`src/rtl/iterative_divider.sv`:
```
// Radix-2 restoring divider: DOUT_W-bit dividend / DIN_W-bit divisor, one quotient bit per clock.
// Define ITERATIVE_DIVIDER_OVF_EN to flag quotients that do not fit in DIN_W bits on ovf_o.
module iterative_divider #(
    parameter int DIN_W  = 8,
    parameter int DOUT_W = 2 * DIN_W
) (
    input  logic              clk,
    input  logic              rst_n,
    input  logic              in_valid_i,
    output logic              in_ready_o,
    input  logic [DOUT_W-1:0] dividend_i,
    input  logic [DIN_W-1:0]  divisor_i,
    output logic              out_valid_o,
    input  logic              out_ready_i,
    output logic [DOUT_W-1:0] quotient_o,
    output logic [DIN_W-1:0]  remainder_o,
    output logic              div_by_zero_o,
    output logic              ovf_o
);

    localparam int CNT_W = (DOUT_W > 1) ? $clog2(DOUT_W) : 1;

    localparam logic [1:0] IDLE = 2'd0;
    localparam logic [1:0] CALC = 2'd1;
    localparam logic [1:0] DONE = 2'd2;

    logic [1:0]        state_q;
    logic [CNT_W-1:0]  cnt_q;
    logic [DOUT_W-1:0] work_q;     // dividend bits shift out of the MSB, quotient bits in at the LSB
    logic [DIN_W:0]    rem_q;
    logic [DIN_W-1:0]  divisor_q;

    logic [DIN_W:0]    rem_sh;
    logic [DIN_W:0]    rem_nxt;
    logic              ge;
    logic [DOUT_W-1:0] work_nxt;

    assign in_ready_o  = (state_q == IDLE);
    assign out_valid_o = (state_q == DONE);

    always_comb begin
        rem_sh   = (rem_q << 1) | {{DIN_W{1'b0}}, work_q[DOUT_W-1]};
        ge       = (rem_sh >= {1'b0, divisor_q});
        rem_nxt  = ge ? (rem_sh - {1'b0, divisor_q}) : rem_sh;
        work_nxt = {work_q[DOUT_W-2:0], ge};
    end

    always_ff @(posedge clk or negedge rst_n) begin
        if (!rst_n) begin
            state_q       <= IDLE;
            cnt_q         <= '0;
            work_q        <= '0;
            rem_q         <= '0;
            divisor_q     <= '0;
            quotient_o    <= '0;
            remainder_o   <= '0;
            div_by_zero_o <= 1'b0;
        end else begin
            case (state_q)
                IDLE: begin
                    if (in_valid_i) begin
                        work_q    <= dividend_i;
                        divisor_q <= divisor_i;
                        if (divisor_i == '0) begin
                            state_q       <= DONE;
                            quotient_o    <= '1;
                            remainder_o   <= dividend_i[DIN_W-1:0];
                            div_by_zero_o <= 1'b1;
                        end else begin
                            state_q <= CALC;
                            cnt_q   <= CNT_W'(DOUT_W - 1);
                            rem_q   <= '0;
                        end
                    end
                end
                CALC: begin
                    rem_q  <= rem_nxt;
                    work_q <= work_nxt;
                    if (cnt_q == '0) begin
                        state_q       <= DONE;
                        quotient_o    <= work_nxt;
                        remainder_o   <= rem_nxt[DIN_W-1:0];
                        div_by_zero_o <= 1'b0;
                    end else begin
                        cnt_q <= cnt_q - CNT_W'(1);
                    end
                end
                DONE: begin
                    if (out_ready_i) begin
                        state_q <= IDLE;
                    end
                end
                default: state_q <= IDLE;
            endcase
        end
    end

`ifdef ITERATIVE_DIVIDER_OVF_EN
    logic load_zero;
    logic calc_last;
    logic ovf_q;

    assign load_zero = (state_q == IDLE) && in_valid_i && (divisor_i == '0);
    assign calc_last = (state_q == CALC) && (cnt_q == '0);

    always_ff @(posedge clk or negedge rst_n) begin
        if (!rst_n) begin
            ovf_q <= 1'b0;
        end else if (load_zero) begin
            ovf_q <= 1'b1;
        end else if (calc_last) begin
            ovf_q <= |work_nxt[DOUT_W-1:DIN_W];
        end
    end

    assign ovf_o = ovf_q;
`else
    assign ovf_o = 1'b0;
`endif

endmodule
```
`config.mk`:
```
export PLATFORM = ihp-sg13g2
export DESIGN_NAME = iterative_divider
export DESIGN_NICKNAME = d
export VERILOG_FILES = /design/src/rtl/iterative_divider.sv
export SDC_FILE = /design/constraint.sdc
export NUM_CORES = 1
export LEC_CHECK = 0
export ABC_CLOCK_PERIOD_IN_PS = 2650
export BUFFER_PORTS_ARGS = -buffer_cell sg13g2_buf_2
export CORE_ASPECT_RATIO = 1.25
export CORE_MARGIN = 24
export CORE_UTILIZATION = 35
export CTS_BUF_LIST = sg13g2_buf_8
export DETAILED_ROUTE_END_ITERATION = 7
export GPL_ROUTABILITY_DRIVEN = 0
export PLACE_DENSITY_LB_ADDON = 0.08
export SYNTH_ARGS = -nofsm -noshare
export SYNTH_HDL_FRONTEND = slang
export SYNTH_SLANG_ARGS = --single-unit
```
`constraint.sdc`:
```
create_clock -name clk -period 2.65 [get_ports clk]
set_input_delay 0.265 -clock clk [delete_from_list [all_inputs] [get_ports clk]]
set_output_delay 0.265 -clock clk [all_outputs]
set_load 0.02 [all_outputs]
```
==> flow_metrics.tcl, run 1 <==
set metrics [dict create \
    vdd_drop_max_mv 6.429 \
    hp-class "primary input to async pin" \
    netlist_instances 377 \
    fin_hold_ws_ns 0.2355 \
    r2r_slack_ns 0.61 \
    leakage_uw 0.6149 \
    grt_util_metal2_pct 13.87 \
    dp_hpwl_um 9468 \
    cts_hold_buf 0 \
    overflow 0 \
    cp_max_fo 8 \
    drc 0 \
    routedWlPerCell_um 26.10 \
    track_usage_pct 5.419 \
    worstPathArrival_ns 2.13 \
    io_pins 56 \
    rsz0062_at_grt "false" \
    syn-cell-area_um2 5935 \
    register_area_um2 3086 \
    top_usage_layer "Metal2" \
    reg2regPathDepth 9 \
    cts_tree "built" \
    synth_ff_type "dfrbpq_1" \
    vias_per_cell 5.948 \
    clk_pin_slew_worst_paths_ns 0.03 \
    core.rowCount 37 \
    grtUsagemetal4_pct 0 \
    multi_input_area_um2 2533 \
    min_period_over_period_pct 77.06 \
    cts_sinks 63 \
    portBuffers 54 \
    die_y_um 193.6 \
    setup_viol 0 \
    worstSetupPathType "flip-flop to flip-flop" \
    firstDrtPassIters 4 \
    grt_max_degree 17 \
    syn_avg_cell_area_um2 15.74 \
    power_uw 4197 \
    taps 0 \
    drtIter0Drc 131 \
    hold_violations 0 \
    final_antenna_net_count 0 \
    clk_path_buf_depth 2 \
    synth_nets 405 \
    cp_data_required_time_ns 2.73 \
    cp-end-kind "flip-flop" \
    cts_setup_buffers 0 \
    slew_headroom_pct 78.44 \
    ys_ff_latch 63 \
    max_freq_ghz 0.4897 \
    drv_fanout 1 \
    fill_cells 1028 \
    r2r_start "work_q[15]" \
    antenna_cells 0 \
    fin_util_pct 42.48 \
    grt_pass1_vias 2925 \
    clock_latency_ns 0.23 \
    place_inst 442 \
    tightest_slew_ns 0.5406 \
    cts_root_buf "buf_8" \
    grt_pass1_wl_um 18970 \
    drive_above_1_share_pct 16.30 \
    antenna_found_initial 0 \
    critPathLaunchType "flip-flop" \
    numCtsBuffers 17 \
    ys_warn_count 1 \
    num-nets-final 489 \
    cts_resized 0 \
    period_needed_ns 2.042 \
    htreeDepth 4 \
    ys_seq_area_share_pct 52.00 \
    routed_wl_um 12000 \
    synth_cell_types 31 \
    area_growth_pct 16.29 \
    status "finished with violations" \
    setup_tns_ns 0 \
    die_width_um 164.5 \
    power.density_nw_per_um2 608.2 \
    reg2reg_to "rem_q[3]" \
    use_metal3_pct 8.399 \
    instances_no_fill 460 \
    cap_viol_max_count 0 \
    die_area_um2 31840 \
    maxSlewViolCount 0 \
    start_util_pct 36.53 \
    violations "fanout limit" \
    coreArea_um2 16250 \
    finalClockSkew_ns 0.008871 \
    vias 2736 \
]
-- kinds of logic after synthesis --
| kind of cell | Yosys count | share of synthesized area [%] |
|---|---|---|
| AND/OR/NAND/NOR | 135 | 19.51 |
| AO/OA/AOI/OAI | 109 | 17.36 |
| flip-flops | 63 | 52.00 |
| buffers and inverters | 48 | 5.197 |
| multiplexers | 11 | 3.363 |
| XOR/XNOR | 10 | 2.446 |
| other | 1 | 0.1223 |
-- sequential cells by signal, summed over array words and instances, names as in the netlist --
register,count
div_by_zero_o,1
rem_q,8
state_q,2
remainder_o,8
work_q,16
divisor_q,8
cnt_q,4
quotient_o,16
-- area by class of cell --
type,count,area share (%)
tie cells,1,0.1052
multi-input cells,265,36.70
clock buffers,17,5.810
clock inverters,1,0.07886
repair buffers,86,10.46
flip-flops and latches,63,44.72
inverters,27,2.129
-- routing by layer --
layer | wire length (um) | vias to the layer above | share of wire [%]
Metal1 | - | 1488 | -
Metal5 | 0 | - | 0
Metal2 | 6885 | 1231 | 57
Metal3 | 5052 | 17 | 42
Metal4 | 67 | 0 | 0.56
-- power breakdown --
| group | internal, uW | switching (uW) |
|---|---|---|
| sequential | 1820 | 212 |
| clock | 466 | 271 |
| combinational | 585 | 847 |
-- worst max-delay path by stage --
stage	end	cells after the start	from	slack [ns]
finish	rem_q[3]	9	work_q[15]	0.61
CTS	rem_q[3]	9	work_q[15]	0.62
detailed placement	rem_q[3]	9	work_q[15]	0.64
floorplan	remainder_o[6]	10	work_q[15]	1.27
global route	remainder_o[1]	9	work_q[15]	0.35
global placement	remainder_o[1]	9	work_q[15]	0.63
-- cells in the final DEF (no fill, tap or decap), drive strengths merged --
master | Yosys | final
nand2b | 9 | 9
or2 | 2 | 2
buf | 21 | 103
a21o | 5 | 5
nor4 | 5 | 5
xnor2 | 5 | 5
a21oi | 39 | 39
and4 | 1 | 1
nand2 | 33 | 33
a221oi | 3 | 3
dfrbpq | 63 | 63
nand3b | 1 | 1
nand3 | 8 | 8
nor2 | 32 | 32
tielo | 1 | 1
nor3 | 9 | 9
xor2 | 5 | 5
and3 | 2 | 2
a22oi | 4 | 4
or4 | 1 | 1
o21ai | 58 | 58
nor2b | 21 | 21
inv | 27 | 28
nand4 | 2 | 2
mux2 | 11 | 11
and2 | 9 | 9
-- synth_stat cells (2+ instances only) --
cell type	instances	area share, %
nand3_1	8	1.2
nand4_1	2	0.37
or2_1	2	0.31
a221oi_1	3	0.73
nor3_1	9	1.4
nand2_1	32	3.9
xnor2_1	5	1.2
nor2b_2	2	0.43
mux2_1	11	3.4
buf_1	19	2.3
and2_1	9	1.4
a21o_1	5	1.1
xor2_1	5	1.2
dfrbpq_1	63	52
nor2_1	32	3.9
and3_1	2	0.43
nor4_1	5	0.92
o21ai_1	58	8.9
nor2b_1	19	2.9
inv_1	27	2.5
nand2b_1	8	1.2
a21oi_1	39	6.0
a22oi_1	4	0.73
-- critical path, cell delays in order, from the launching register on --
cell and delay (ns):
dfrbpq_1 0.23, nand2b_2 0.14, nand2_2 0.05, a221oi_1 0.46, o21ai_1 0.23, o21ai_1 0.19
buf_1 0.21, nand2_1 0.09, xnor2_1 0.17, o21ai_1 0.13
-- stage by stage --
step                worst slack (ns)  instance area [um2]
floorplan                      1.267                 5935
global placement              0.6297                 6496
detailed placement            0.6390                 6496
CTS                           0.6186                 6902
global route                  0.3515                 6902
finish                        0.6079                 6902
Power figures use the tool's default switching activity.
==> inputs of run 2 (changes only) <==
ABC_CLOCK_PERIOD_IN_PS = 1800   (was 2650)
clock period = 1.8 ns   (was 2.65 ns; I/O delays follow)
==> run 2 against run 1 <==
The flow still finishes with violations (fanout limit). Global-route usage decreased by 0.15 points. Via count down 0.84%. Utilization is 0.47 points higher. Worst hold slack lost 0.079 ns. Clock skew down 0.0050 ns. Sequential power up 47%. Cell count is 2.2% higher. Non-clock buffer count is 10 higher. Clock-buffer cell count unchanged.
==> flow_metrics.tcl, run 2 (same netlist as run 1, synthesis figures left out) <==
set metrics [dict create \
    num-nets-final 499 \
    maxSlewViolCount 0 \
    track_usage_pct 5.272 \
    cts_hold_buf 0 \
    clk_pin_slew_worst_paths_ns 0.03 \
    htreeDepth 4 \
    hold_violations 0 \
    r2r_slack_ns 0.20 \
    reg2reg_to "remainder_o[7]" \
    status "finished with violations" \
    vias 2713 \
    critPathLaunchType "flip-flop" \
    period_needed_ns 1.596 \
    worstPathArrival_ns 1.70 \
    numCtsBuffers 17 \
    final_cell_mix "dfrbpq_1 (63), o21ai_1 (58), buf_2 (56)" \
    slew_headroom_pct 87.87 \
    holdPathStages 2 \
    taps 0 \
    dp_hpwl_um 9415 \
    portBuffers 54 \
    min_period_over_period_pct 88.68 \
    hold_end "divisor_q[1]" \
    hp-class "primary input to flip-flop" \
    routedWlPerCell_um 25.12 \
    hp-start "divisor_i[1]" \
    violations "fanout limit" \
    cp_max_fo 7 \
    firstDrtPassIters 4 \
    tightest_slew_ns 0.3042 \
    core.rowCount 37 \
    final_common_cell "dfrbpq_1" \
    die_y_um 193.6 \
    leakage_uw 0.6075 \
    cts_root_buf "buf_8" \
    finalClockSkew_ns 0.003833 \
    io_pins 56 \
    fill_cells 1041 \
    register_area_um2 3086 \
    antenna_found_initial 0 \
    cap_viol_max_count 0 \
    power.density_nw_per_um2 890.2 \
    setup_tns_ns 0 \
    cp_data_required_time_ns 1.91 \
    clk_path_buf_depth 2 \
    fin_util_pct 42.95 \
    clock_latency_ns 0.22 \
    routed_wl_um 11810 \
    die_width_um 164.5 \
    reg_top3 "quotient_o: 16 flops, work_q: 16 flops" \
    overflow 0 \
    cts_sinks 63 \
    vdd_drop_max_mv 5.995 \
    grt_pass1_vias 2932 \
    cp-end-kind "flip-flop" \
    final_antenna_net_count 0 \
    rsz0062_at_grt "false" \
    max_freq_ghz 0.6265 \
    multi_input_area_um2 2533 \
    grt_pass1_wl_um 18620 \
    drtIter0Drc 104 \
    drv_fanout 1 \
    die_area_um2 31840 \
    start_util_pct 36.53 \
    reg2regPathDepth 9 \
    grt_max_degree 17 \
    setup_viol 0 \
    cts_tree "built" \
    drc 0 \
    worstSetupPathType "flip-flop to flip-flop" \
    area_growth_pct 17.58 \
    drive_above_1_share_pct 16.38 \
    vias_per_cell 5.772 \
    antenna_cells 0 \
    coreArea_um2 16250 \
    r2r_start "work_q[15]" \
]
-- run 2: worst max-delay path by stage --
stage | to | slack (ns) | cells past startpoint | from
after floorplan | remainder_o[6] | 0.42 | 10 | work_q[15]
after global placement | remainder_o[7] | 0.21 | 9 | work_q[15]
after detailed placement | rem_q[6] | 0.16 | 8 | work_q[15]
after CTS | rem_q[6] | 0.16 | 8 | work_q[15]
after global routing | remainder_o[7] | 0.07 | 9 | work_q[15]
final | remainder_o[7] | 0.20 | 9 | work_q[15]
-- run 2: critical path, stage by stage (launching register included) --
cell and delay [ns]:
dfrbpq_1 0.21, nand2b_2 0.14, nand2_2 0.05, a221oi_1 0.18
buf_1 0.20, nor4_1 0.07, o21ai_1 0.14, xnor2_1 0.18
mux2_1 0.20, a21o_1 0.11
-- run 2: per-layer routing --
metal / GRT usage [%] / wire [um] / up-vias / share of wire, %
Metal1: - / - / 1514 / -
Metal2: 13.15 / 6535 / 1181 / 55
Metal3: 8.299 / 5089 / 18 / 43
Metal4: 0.1856 / 182 / 0 / 1.5
Metal5: 0 / 0 / - / 0
-- run 2: metrics by stage --
stage          worst slack, ns  hold WS, ns  cell area, um2  instances  total power, uW
3_5_place_dp            0.1630       0.2902            6548        449             5149
4_1_cts                 0.1552       0.1430            6955        467             6252
6_report                0.2038       0.1565            6978        470             6212
5_1_grt                0.06679       0.1406            6978        470             6658
3_3_place_gp            0.2104       0.2868            6548        449             5134
2_1_floorplan           0.4174       0.2730            5935        377             4491
-- run 2: cell type report --
cell class                      count  area share, %
Multi-Input combinational cell    265          36.30
Sequential cell                    63          44.23
Tie cell                            1         0.1040
Inverter                           27          2.106
Clock buffer                       17          5.746
Clock inverter                      1        0.07800
Timing Repair Buffer               96          11.44
-- run 2: report_power, final --
part           internal (uW)  total [uW]  switching, uW
combinational            901        2150           1250
sequential              2680        2980            306
clock                    686        1080            394
total                   4270        6210           1950
-- run 2: what timing repair did --
item                                    4_1_cts  5_1_grt
resized for setup                             0        0
setup buffers                                 0        3
endpoints found under the setup margin        0        2
endpoints found under the hold margin         0        0
==> inputs of run 3 (changes only) <==
ABC_AREA = 1   (was unset)
==> run 3 against run 2 <==
The flow still finishes with violations (fanout limit). Die area shrank 4.8%. Worst hold slack lost 0.0099 ns. Sequential share of layout area grew 2.0 points. Sequential cell count is the same. Non-clock buffer count shrank 4. Maximum frequency grew 0.83%. Sequential power grew 3%. Highest routed layer unchanged.
==> flow_metrics.tcl, run 3 <==
set metrics [dict create \
    status "finished with violations" \
    routed_wl_um 11410 \
    grt_util_metal2_pct 13.85 \
    rsz0062_at_grt "false" \
    antenna_cells 0 \
    grt_pass1_wl_um 17950 \
    clk_pin_slew_worst_paths_ns 0.03 \
    htreeDepth 4 \
    taps 0 \
    cts_tree "built" \
    intPower_uw 4465 \
    switching_share_pct 29.80 \
    use_metal3_pct 8.558 \
    grtUsagemetal4_pct 0 \
    power.density_nw_per_um2 953.2 \
    cts_root_buf "buf_8" \
    netlist_instances 350 \
    synth_nets 378 \
    leakage_uw 0.5654 \
    synthTopCellsByArea "dfrbpq_1 (56%), nand2_1 (8.2%), o21ai_1 (4.7%), nor2_1 (4.2%), inv_1 (3.9%)" \
    fill_cells 985 \
    slew_headroom_pct 90.29 \
    die_area_um2 30300 \
    synthTopCellsByCount "dfrbpq_1 (63), nand2_1 (63), inv_1 (40), nor2_1 (32), o21ai_1 (29)" \
    cts_hold_buf 0 \
    die_width_um 160.6 \
    cts_sinks 63 \
    cp_max_fo 7 \
    overflow 0 \
    synth_ff_type "dfrbpq_1" \
    syn-cell-area_um2 5543 \
    p_comb_share_pct 34.9 \
    vias_per_cell 5.460 \
    clockPowerShare_pct 16.8 \
    antenna_found_initial 0 \
    io_pins 56 \
    grt_max_degree 17 \
    critPathLaunchType "flip-flop" \
    finalClockSkew_ns 0.005374 \
    seq_power_share_pct 48.3 \
    drv_fanout 1 \
    tightest_slew_ns 0.2435 \
    switching_power_uw 1895 \
    clk_path_buf_depth 2 \
    drc 0 \
    grt_pass1_vias 2676 \
    hold_violations 0 \
    setup_viol 0 \
    power_uw 6361 \
    cp_data_required_time_ns 1.90 \
    syn_avg_cell_area_um2 15.84 \
    drtIter0Drc 99 \
    numCtsBuffers 17 \
    vias 2446 \
    top_usage_layer "Metal2" \
    max_freq_ghz 0.6317 \
    routedWlPerCell_um 25.48 \
    cp-end-kind "flip-flop" \
    yosys.area.top_type "dfrbpq_1" \
    start_util_pct 36.27 \
    hp-class "primary input to async pin" \
    track_usage_pct 5.462 \
    num-nets-final 477 \
    clock_latency_ns 0.23 \
    min_period_over_period_pct 87.95 \
    reg_top3 "quotient_o: 16 flops, work_q: 16 flops" \
    violations "fanout limit" \
    die_y_um 188.7 \
    worstSetupPathType "flip-flop to flip-flop" \
    drive_above_1_share_pct 20.31 \
    worstPathArrival_ns 1.68 \
    firstDrtPassIters 4 \
    cts_setup_buffers 0 \
    synth_top_area_share_pct 55.68 \
    portBuffers 54 \
    cts_resized 0 \
    period_needed_ns 1.583 \
    ys_seq_area_share_pct 55.68 \
    ys_ff_latch 63 \
    final_cell_mix "nand2_1 (63), dfrbpq_1 (63), buf_2 (57)" \
    cap_viol_max_count 0 \
    synth_cell_types 25 \
    ys_warn_count 1 \
    final_antenna_net_count 0 \
    setup_tns_ns 0 \
    dp_hpwl_um 9211 \
    vdd_drop_max_mv 7.247 \
    maxSlewViolCount 0 \
    core.rowCount 36 \
    coreArea_um2 15280 \
    area_growth_pct 20.39 \
]
-- run 3: changes by cell type in the layout (fill, tap and decap cells not counted), moves of 7 or more --
cell,before,now
and2_1,9,0
o21ai_1,58,29
nor3_1,9,1
buf_1,40,32
nand3_1,8,19
inv_1,28,41
a21oi_1,39,19
nand2_1,32,63
nand2_2,1,8
-- run 3: per-layer routing --
metal	up-vias	part of all wire, %	wire length (um)
Metal1	1369	-	-
Metal3	16	42	4845
Metal4	0	1.3	146
Metal5	-	0	0
Metal2	1061	56	6423
-- run 3: layout make-up --
| type | count | area, um2 | share of cell area [%] |
|---|---|---|---|
| inverters | 43 | 243.1 | 3.643 |
| tie cells | 1 | 7.258 | 0.1088 |
| clock buffers | 17 | 401.0 | 6.009 |
| flip-flops and latches | 63 | 3086 | 46.25 |
| multi-input cells | 231 | 2119 | 31.76 |
| clock inverters | 1 | 5.443 | 0.08157 |
| repair buffers | 92 | 811.0 | 12.15 |
-- run 3: kinds of logic (layout without fill, tap and decap cells) --
group | Yosys count | in the layout | share of synthesized area (%)
AO/OA/AOI/OAI | 61 | 61 | 10.57
XOR/XNOR | 11 | 11 | 2.881
buffers and inverters | 55 | 153 | 5.958
flip-flops | 63 | 63 | 55.68
multiplexers | 9 | 9 | 2.946
other | 1 | 1 | 0.1309
AND/OR/NAND/NOR | 150 | 150 | 21.83
-- run 3: path summary, 6_finish.rpt --
kind	to	cells past startpoint	slack, ns	startpoint
worst max-delay path	remainder_o[6]	15	0.22	rem_q[0]
worst min register to register	quotient_o[10]	2	0.29	quotient_o[10]
worst max register to register	remainder_o[6]	15	0.22	rem_q[0]
min in group clk	divisor_q[2]	3	0.15	divisor_i[2]
worst min-delay path	quotient_o[11]	1	0.15	rst_n
max in group asynchronous	cnt_q[3]	3	1.12	rst_n
-- run 3: critical path, cell delays in order (launching register included) --
cell and delay, ns:
dfrbpq_1 0.21, nor2_1 0.06, o21ai_1 0.13, nand2_1 0.09, nand2_2 0.05, nand2_2 0.05, nand2_2 0.04, nand2_2 0.05
nand2_2 0.04, nand2_2 0.05, nand3_1 0.05, nand3_1 0.16, a21oi_2 0.20, nand2_1 0.12, nand3_1 0.05, nor2b_1 0.09
-- run 3: per-stage QoR --
step | utilization (%) | cell area [um2] | worst slack (ns) | hold WS (ns) | std cells
floorplan | - | 5543 | 0.3905 | 0.2770 | 350
global placement | 40.85 | 6243 | 0.2028 | 0.2833 | 429
detailed placement | 40.85 | 6243 | 0.1596 | 0.2827 | 429
CTS | 43.51 | 6650 | 0.1435 | 0.1313 | 447
global route | 43.66 | 6673 | 0.009518 | 0.1316 | 448
finish | 43.66 | 6673 | 0.2169 | 0.1466 | 448
-- run 3: power by group through the flow --
stage / Sequential, uW / Clock (uW) / Combinational, uW
finish: 3070 / 1070 / 2220
global route: 3140 / 1150 / 2510
CTS: 3090 / 1100 / 2220
detailed placement: 3100 / 0 / 2210
global placement: 3090 / 0 / 2200
floorplan: 3160 / 0 / 1400
